===== src/rtl/demux1x4_reg.sv =====
// demux1x4_reg: registered 1:4 demultiplexor with valid/ready handshaking.
// One producer feeds four independently stalling consumers. Each output port
// owns a single-entry register, so a stalled consumer only blocks words that
// are headed for its own port.
module demux1x4_reg #(
  parameter int SIZE = 1
) (
  input  logic            clk,
  input  logic            rst_n,
  input  logic [SIZE-1:0] in_data,
  input  logic [1:0]      in_port,
  input  logic            in_valid,
  output logic            in_ready,
  output logic [SIZE-1:0] out_data [4],
  output logic [3:0]      out_valid,
  input  logic [3:0]      out_ready
);

  logic [SIZE-1:0] r_data [4];
  logic [3:0]      r_full;

  logic            w_acc;
  logic [3:0]      w_write;
  logic [3:0]      w_drain;

  // Handshake decode: the target port can take a word if it is empty or is
  // being emptied this cycle; ready deliberately ignores in_valid.
  always_comb begin
    in_ready = 1'b0;
    w_acc    = 1'b0;
    w_write  = 4'b0000;
    w_drain  = 4'b0000;

    in_ready = ~r_full[in_port] | out_ready[in_port];
    w_acc    = in_valid & in_ready;
    if (w_acc) begin
      w_write[in_port] = 1'b1;
    end
    w_drain  = r_full & out_ready;
  end

  // Occupancy flags: an accept wins over a drain on the same port, so a
  // simultaneous accept+drain leaves the port full with the new word.
  always_ff @(posedge clk or negedge rst_n) begin
    if (!rst_n) begin
      r_full <= 4'b0000;
    end else begin
      for (int i = 0; i < 4; i++) begin
        if (w_write[i]) begin
          r_full[i] <= 1'b1;
        end else if (w_drain[i]) begin
          r_full[i] <= 1'b0;
        end
      end
    end
  end

  // Entry registers: a port's word only changes when a new word is accepted
  // for that port; a drain leaves the stale value in place.
  always_ff @(posedge clk or negedge rst_n) begin
    if (!rst_n) begin
      for (int i = 0; i < 4; i++) begin
        r_data[i] <= '0;
      end
    end else begin
      for (int i = 0; i < 4; i++) begin
        if (w_write[i]) begin
          r_data[i] <= in_data;
        end
      end
    end
  end

  // Output view: each port exposes its held word and its occupancy flag.
  always_comb begin
    for (int i = 0; i < 4; i++) begin
      out_data[i] = r_data[i];
    end
    out_valid = r_full;
  end

endmodule


===== config.mk =====
export PLATFORM = asap7
export DESIGN_NAME = demux1x4_reg
export DESIGN_NICKNAME = d
export VERILOG_FILES = /design/src/rtl/demux1x4_reg.sv
export SDC_FILE = /design/constraint.sdc
export NUM_CORES = 1
export LEC_CHECK = 0
export BUFFER_PORTS_ARGS = -buffer_cell BUFx4_ASAP7_75t_R
export CORE_AREA = 1 1 5.1 5.3
export CORNER = TC
export DETAILED_ROUTE_END_ITERATION = 8
export DIE_AREA = 0 0 6.1 6.3
export PLACE_DENSITY_LB_ADDON = 0.08
export SLEW_MARGIN = 0
export SYNTH_ARGS = -nofsm -noshare
export SYNTH_HDL_FRONTEND = slang
export SYNTH_SLANG_ARGS = --single-unit

===== constraint.sdc =====
# times in ps, capacitances in fF
create_clock -name clk -period 360 [get_ports clk]
set_input_delay 108 -clock clk [delete_from_list [all_inputs] [get_ports clk]]
set_output_delay 108 -clock clk [all_outputs]
set_load 10 [all_outputs]

After elaboration in Yosys (flattened, before gate mapping)
Cells that the tools add are included.

storage, ports and cells
  flip-flop bits (word level) = 8
  input bits = 10
  output and inout bits = 9
  word-level logic and storage cells = 34

cells by class
  order comparisons = 2
  multiplexer cells = 15
  bitwise logic cells = 4
  reduce and logical (&&, ||, !) cells = 5

operators with widths
  operator              count
  $mux W1               11
  $reduce_bool A2 Y1    4
  $and A4 B4 Y4         1
  $bmux W1 S2           2
  $mux W4               1
  $lt A2 B3 Y1 const B  1
  $demux W1 S2          1
  $ge A2 B1 Y1 const B  1
  $and A1 B1 Y1         1
  $logic_and A1 B1 Y1   1
  $not A1 Y1            1
  $or A1 B1 Y1          1

Longest topological paths before layout
Gate-level depths: netlist (run 1).

  word-level depth = 7
  mapped depth = 3

Least setup slack after synthesis (run 1)
No wires, ideal clock.

  path kind = input-to-output
  from = input port out_ready[1]
  to = output port in_ready
  arrival time = 215.6 ps
  data required time = 252.0 ps
  setup slack = 36.4 ps
  stages on the path = 3
  path buffers = 0
  path through = OR3x1 OA211x2 AO21x2

on the way
  cells in the longest elaborated chain, start to end = 3

ends and longest elaborated chain
  what                           RTL line  RTL
  start, declared                16        input logic [3:0] out_ready
  $bmux W1 S2                    34        in_ready = ~r_full[in_port] | out_ready[in_port];
  $mux W1 (implied by the code)  34
  $or A1 B1 Y1                   34
  end, declared                  13        output logic in_ready,

No other way between the ends. The select of a mux whose other input is x is not followed.

Final worst setup path (run 1)
Same ends and word-level chain as after synthesis.

==> run metrics, run 1 <==
status finished, final reports clean; Nets 92; area of the multi-input gates 2.70 um^2; Post-CTS Setup Bufs 0; RSZ-0062 raised after global routing no; number of buffers created by CTS 3; CTS Sinks 8; Max Buffers Root-to-Sink 2; H-tree Lvls 1; crit-path max FO 2; Filler Cells Inserted 90; drt total wl 129 um; vias 537; Storage cell area 3.03 um^2; Synth Area per Inst 0.133 um^2; Yosys cell types 18; vias in the first global route 556; nature of the critical path startpoint primary input; largest net degree at the start of global routing 9; largest stage delay on the critical path 36 ps; critical path cell sequence BUFx4 > OR3x1 > OA211x2 > AO21x2 > BUFx6f; clk slew on worst S/H paths 15 ps; Worst-Skew Late Latency 37 ps; ranking of synthesized cells by area DFFASRHQNx1 48%, INVx1 7.7%, OR2x2 5.6%; most common cell in the netlist INVx1; Slew HR 0.853; gpl congestion 0.499; Synth area leader DFFASRHQNx1; total iterations of the first detailed-routing run 3; post-route ant nets 0; Design Area, Final 10.0 um^2; Post-Layout Cell Count 110; placed insts 107; wire per inst 1.17 um; CP max stage cell OA211x2; Synth Register Bits 8; Post-synth top flop DFFASRHQNx1; sequential share of the synthesized area 0.485; maximum vdd drop 1790 uV; CP Capture Type output pin; share of layout cells above drive strength 1 0.500; max-slew violations 0; Cells after Synth 47; GRT overflow 0; Power Dens Cells 8210 nW/um^2; hpwl dp 112 um; first-pass GRT wire length 223 um; Hold-fix buffers, CTS 0; Least-Margin Pin Slew 47.1 ps; die width 6.10 um; yosys warns 1; chip height 6.30 um; Die Area 38.4 um^2; worst clock skew 0.0727 ps; Leak 7.44 nW; root buffer cell BUFx2; Required @ worst endpoint 252 ps; Row Count 15; hold_ws 65.2 ps; Post-Syn Area 6.26 um^2; final period utilization 0.992; ant diodes 0; fin crit period 357 ps; fmax 2.80 GHz; vias per std cell 4.88; Layout area overhead 60.6%; setup violators final 0; TritonCTS clock tree done; number of I/O pins 19; core box area 16.4 um^2; critical path type primary input to output pin; Cell Area, Placed 9.77 um^2; Final Hold Fails 0; crit path DAT 249 ps; 1st-iter DRT viols 1; number of remaining DRC errors 0; GRT Util Overall 0.0463; HP Class flip-flop to flip-flop; Initial Utilization 0.381; number of port buffers 18; synth cell count leaders 11 x INVx1, 8 x DFFASRHQNx1, 4 x OR2x2; Max-cap violations 0; FFs w/ async S/R, synth 1.00; share of the synthesized area in the top cell type 0.485
-- area by class of cell --
class,instances,share of cell area
tie,8,0.0348
clock buffer,3,0.0218
multi-input combinational,27,0.269
timing repair buffer,23,0.238
sequential,8,0.302
tap,30,0.0871
inverter,11,0.0479
-- metrics by stage --
stage	TNS (ps)	util	worst slack, ps	power [mW]
after global placement	-8.77	0.596	-8.77	0.0654
final	0	0.612	2.98	0.0825
after detailed placement	-9.65	0.596	-9.65	0.0655
after CTS	0	0.612	1.27	0.0832
after floorplan	0	-	36.4	0.0517
after global routing	0	0.612	0.215	0.0851
-- power by group --
part | switching (mW) | internal, mW | total (mW) | leakage, nW
clock | 0.00874 | 0.00852 | 0.0173 | 0.205
combinational | 0.0231 | 0.0151 | 0.0382 | 5.89
sequential | 0.00192 | 0.0251 | 0.0270 | 1.35
-- per-layer routing --
layer,up-vias,routed length (um),global-route usage
M2,269,41,0.0850
M3,34,66,0.0887
M5,0,11,0.0326
M7,-,0,0
M6,0,0,0
M4,18,10,0.0218
M1,216,-,-
-- logic make-up (layout without fill, tap and decap cells) --
family          Yosys count  count (layout)  share of synthesized area
flops                     8               8                      0.485
buf+inv                  11              37                     0.0769
simple gates             18              18                      0.282
compound gates            9               9                      0.149
other cells               1               8                    0.00699
-- sequential cells by signal, indices dropped and copies added, names as in the netlist --
| name | flops |
|---|---|
| out_data | 4 |
| out_valid | 4 |
-- final timing paths --
check / from / to / slack, ps / cells past startpoint
worst min-delay path: out_valid[0]$_DFFE_PN0P_ / out_valid[0]$_DFFE_PN0P_ / 65 / 1
worst max-delay path: out_ready[1] / in_ready / 3 / 5
max in group asynchronous: rst_n / out_valid[0]$_DFFE_PN0P_ / 278 / 1
worst max register to register: out_valid[0]$_DFFE_PN0P_ / out_data[3]$_DFFE_PN0P_ / 185 / 3
min in group asynchronous: rst_n / out_data[0]$_DFFE_PN0P_ / 68 / 1
worst min register to register: out_valid[0]$_DFFE_PN0P_ / out_valid[0]$_DFFE_PN0P_ / 65 / 1
-- worst max-delay path: cells and delay by family --
family | cells | cell delay [ps]
AOI/OAI and AO/OA | 2 | 63
buffers and inverters | 2 | 45
and+or+nand+nor | 1 | 31
-- what timing repair did --
| item | in CTS | in global routing |
|---|---|---|
| pin swaps | 0 | 2 |
| endpoints found under the setup margin | 1 | 1 |
| resized for setup | 2 | 1 |
-- layout by cell type, fill, tap and decap left out --
master       netlist  final
BUFx4              0     16
INVx1             11     11
DFFASRHQNx1        8      8
TIEHIx1            1      8
OR2x2              4      4
BUFx3              0      4
OA21x2             3      3
NOR2x1             3      3
BUFx2              0      3
OR3x1              2      2
OA211x2            2      2
AND4x2             2      2
NAND2x1            2      2
AO21x1             2      2
BUFx6f             0      2
AO21x2             1      1
OR5x2              1      1
OR5x1              1      1
AND3x1             1      1
OR4x2              1      1
OAI21x1            1      1
AND5x1             1      1
BUFx4f             0      1
Note: power is estimated with default switching activity, not from simulation.
==> run 2: changes to the inputs <==
ABC_AREA = 1   (was not set)
CORE_AREA = not set   (was 1 1 5.1 5.3)
CORE_MARGIN = 1   (was not set)
CORE_UTILIZATION = 57   (was not set)
DIE_AREA = not set   (was 0 0 6.1 6.3)
==> run metrics, run 2 <==
Leak 9.26 nW; die width 6.21 um; Row Count 15; HP Class flip-flop to flip-flop; reg2reg path depth 7; crit path DAT 246 ps; status finished, final reports clean; RSZ-0062 raised after global routing no; Worst-Skew Late Latency 38 ps; most common cell in the netlist INVx1; Synth Register Bits 8; H-tree Lvls 1; hold_ws 65.9 ps; hpwl dp 155 um; total iterations of the first detailed-routing run 2; maximum vdd drop 1780 uV; TritonCTS clock tree done; core box area 16.8 um^2; drt total wl 186 um; vias 740; final period utilization 0.984; FFs w/ async S/R, synth 1.00; gpl congestion 0.519; vias per std cell 5.32; Synth area leader DFFASRHQNx1; Design Area, Final 13.3 um^2; ranking of synthesized cells by area DFFASRHQNx1 30%, OAI21x1 10%, NAND2x2 8.6%; number of remaining DRC errors 0; setup violators final 0; crit-path max FO 4; r2r setup slk 110 ps; clk slew on worst S/H paths 16 ps; Max Buffers Root-to-Sink 2; Slew HR 0.712; total power 0.0980 mW; nature of the critical path startpoint primary input; GRT overflow 0; commonest non-fill, non-tap cell in the layout BUFx4; Cells after Synth 80; CTS Sinks 8; WHS Endpoint out_valid[3]$_DFFE_PN0P_; Synth Area per Inst 0.126 um^2; largest stage delay on the critical path 28 ps; Cell Area, Placed 13.0 um^2; Layout area overhead 31.4%; Die Area 38.6 um^2; critical path type primary input to output pin; chip height 6.21 um; number of port buffers 18; vias in the first global route 769; Nets 121; root buffer cell BUFx2; Power Dens Cells 7370 nW/um^2; most frequent cells in the layout 17 x BUFx4, 15 x INVx1, 10 x NOR2x1, 9 x OAI21x1; worst clock skew 2.14 ps; Setup TNS 0 ps; Post-synth top flop DFFASRHQNx1; Filler Cells Inserted 96; Least-Margin Pin Slew 92.0 ps; post-route ant nets 0; ant diodes 0; fmax 2.82 GHz; Required @ worst endpoint 252 ps; max-slew violations 0; R2R Path Start out_valid[0]$_DFFE_PN0P_; share of the synthesized area in the top cell type 0.300; number of I/O pins 19; GRT Util Overall 0.0719; fin crit period 354 ps; number of buffers created by CTS 3; share of layout cells above drive strength 1 0.358; synth cell count leaders 15 x INVx1, 10 x NOR2x1, 9 x OAI21x1; sequential share of the synthesized area 0.300; Hold Crit Start out_valid[3]$_DFFE_PN0P_; Max-cap violations 0; Final Hold Fails 0; CP max stage cell BUFx4f; CP Capture Type output pin; Post-Syn Area 10.1 um^2; Initial Utilization 0.601; worst hold stages 1; Yosys cell types 17; Final Util 0.790; Hold-fix buffers, CTS 0; yosys warns 1; 1st-iter DRT viols 19; largest net degree at the start of global routing 9; first-pass GRT wire length 325 um; critical path cell sequence BUFx4 > BUFx6f > NAND2x2 > AOI21x1 > NOR2x1 > NAND2x1 > BUFx4f; wire per inst 1.34 um; Worst R2R End out_data[0]$_DFFE_PN0P_
==> run 2: changes by cell type after synthesis, sizes merged, moves of 4 or more <==
cell   change
OR2        -4
NOR2       +8
OAI21      +8
NAND3      +4
AOI21      +5
INV       +10
OAI22      +4
NAND2     +11
==> run 2: through the flow <==
step | setup WS [ps] | instances
after global placement | 0.906 | 136
after floorplan | 29.1 | 87
after detailed placement | -1.32 | 136
final | 5.59 | 139
after global routing | 1.23 | 139
after CTS | 6.40 | 139
==> run 2: layout make-up <==
cell class	instances	area, um^2	share of cell area
multi-input combinational	47	5.45	0.410
sequential	8	3.03	0.228
timing repair buffer	22	2.32	0.174
inverter	21	1.05	0.0789
tap	30	0.875	0.0658
tie	8	0.350	0.0263
clock buffer	3	0.219	0.0164
==> run 2: how the worst max path moves through the flow <==
| stage | startpoint | endpoint | slack [ps] | cells past startpoint |
|---|---|---|---|---|
| final | in_port[0] | in_ready | 6 | 7 |
| after global routing | in_port[0] | in_ready | 1 | 7 |
| after CTS | in_port[0] | in_ready | 6 | 7 |
| after detailed placement | in_port[0] | in_ready | -1 | 7 |
| after global placement | in_port[0] | in_ready | 0.9 | 7 |
| after floorplan | in_port[1] | in_ready | 29 | 5 |
==> run 2: critical path: cells and delay by family <==
family                 cells  cell delay [ps]
buffers and inverters      3               75
AND/OR/NAND/NOR            3               46
AO/OA/AOI/OAI              1               15
==> run 2: routing by layer <==
layer,share of wire,global-route usage,wire length [um]
M2,0.34,0.148,63
M3,0.51,0.142,95
M4,0.10,0.0269,19
M5,0.043,0.0348,8
M6,0,0,0
M7,0,0,0
==> run 2: power breakdown <==
group | switching (mW) | internal (mW)
logic | 0.0353 | 0.0179
clock network | 0.00894 | 0.00853
registers | 0.00245 | 0.0249
==> run 2: logic make-up after synthesis <==
kind of cell           share of synthesized area
buffers and inverters                      0.157
DFF                                        0.300
other                                    0.00432
and+or+nand+nor                            0.320
AOI/OAI and AO/OA                          0.219
==> run 2: repair_timing <==
item | in CTS | in global routing
setup buffers | 0 | 0
gates resized for setup | 2 | 0
setup endpoints to repair | 1 | 0
==> run 3: changes to the inputs <==
REMOVE_ABC_BUFFERS = 1   (was not set)
SETUP_SLACK_MARGIN = 40.0   (was not set)
==> run metrics, run 3 (synthesis gave the netlist of run 2 again) <==
Worst path depth 7; Final Util 0.856; fmax 3.02 GHz; GRT Util Overall 0.0731; critical path type primary input to output pin; clk slew on worst S/H paths 17 ps; CP delay by family, top buffers and inverters; Design Area, Final 14.4 um^2; die width 6.21 um; largest net degree at the start of global routing 9; Die Area 38.6 um^2; maximum vdd drop 1940 uV; gpl congestion 0.497; worst hold stages 1; number of I/O pins 19; first-pass GRT wire length 327 um; GR peak layer M3; commonest non-fill, non-tap cell in the layout BUFx4; hpwl dp 153 um; CP max stage cell BUFx6f; GR Util M4 0.0304; Filler Cells Inserted 73; Worst-Skew Late Latency 38 ps; Row Count 15; chip height 6.21 um; Setup WS pre-CTS 1.54 ps; H-tree Lvls 1; vias per std cell 5.21; HP Class flip-flop to flip-flop; CP Capture Type output pin; placed insts 137; vias in the first global route 816; reg2reg path depth 8; total power 0.102 mW; M2 wire length 63 um; max-slew violations 0; crit-path max FO 3; number of remaining DRC errors 0; CP bufs+invs 3; setup violators final 0; Setup TNS 0 ps; RSZ-0062 raised after global routing yes; worst clock skew 1.89 ps; Post-Layout Cell Count 146; Layout area overhead 42.5%; final period utilization 0.920; Hold-fix buffers, CTS 0; post-route ant nets 0; Max Buffers Root-to-Sink 2; Final Hold Fails 0; Power Dens Cells 7100 nW/um^2; crit path DAT 223 ps; Required @ worst endpoint 252 ps; status finished, final reports clean; share of layout cells above drive strength 1 0.405; TritonCTS clock tree done; number of port buffers 18; Slew HR 0.721; fin crit period 331 ps; Least-Margin Pin Slew 89.2 ps; CTS Sinks 8; WL M3 96 um; largest stage delay on the critical path 25 ps; ant diodes 0; root buffer cell BUFx2; critical path cell sequence BUFx12f > BUFx12f > NOR2x2 > OAI21x1 > NAND2x1 > NAND2x1 > BUFx6f; Initial Utilization 0.601; Max-cap violations 0; wire length on M4 17 um; hold_ws 63.7 ps; grt M3 use 0.144; final worst slack 28.8 ps; vias 761; 1st-iter DRT viols 13; wire per inst 1.30 um; most frequent cells in the layout 16 x BUFx4, 15 x INVx1, 9 x NOR2x1, 9 x OAI21x1, 9 x BUFx3; drt total wl 190 um; M2 usage 0.142; Cell Area, Placed 13.1 um^2; Nets 128; number of buffers created by CTS 3; nature of the critical path startpoint primary input; core box area 16.8 um^2; Leak 11.0 nW; GRT overflow 0; total iterations of the first detailed-routing run 2
run 3: power by group:
| part | switching [mW] | total [mW] | leakage (nW) | internal, mW |
|---|---|---|---|---|
| clock network | 0.00970 | 0.0183 | 0.205 | 0.00856 |
| logic | 0.0359 | 0.0568 | 9.44 | 0.0209 |
| registers | 0.00244 | 0.0273 | 1.30 | 0.0249 |
run 3: final timing paths:
check                                    startpoint                  endpoint  slack, ps
max in group asynchronous                     rst_n   out_data[0]$_DFFE_PN0P_        280
setup reg to reg           out_valid[2]$_DFFE_PN0P_   out_data[2]$_DFFE_PN0P_        105
min in group asynchronous                     rst_n  out_valid[0]$_DFFE_PN0P_         66
hold reg to reg            out_valid[3]$_DFFE_PN0P_  out_valid[3]$_DFFE_PN0P_         64
hold / removal             out_valid[3]$_DFFE_PN0P_  out_valid[3]$_DFFE_PN0P_         64
setup / recovery                         in_port[0]                  in_ready         29
run 3: repair_timing:
action,in CTS,in global routing
pin swaps,7,1
resized for setup,11,0
gates cloned,0,0
setup endpoints to repair,1,1
setup buffers,6,0
run 3: final cells by class:
class	count	area, um^2	share of cell area
Multi-Input combinational cell	47	5.51	0.382
Timing Repair Buffer	29	3.35	0.233
Sequential cell	8	3.03	0.210
Inverter	21	1.08	0.0748
Tap cell	30	0.875	0.0607
Tie cell	8	0.350	0.0243
Clock buffer	3	0.219	0.0152
run 3: routing by layer:
metal  share of wire  up-vias
M7                 0        -
M6                 0        0
M5             0.063        0
M4             0.089       14
M3              0.51       43
M2              0.33      399
M1                 -      305
run 3: worst register-to-register path: cells and delay by family (launching register included):
| kind | cells | stage delay [ps] |
|---|---|---|
| compound gates | 3 | 85 |
| buf+inv | 2 | 27 |
| flops | 1 | 76 |
| simple gates | 3 | 50 |
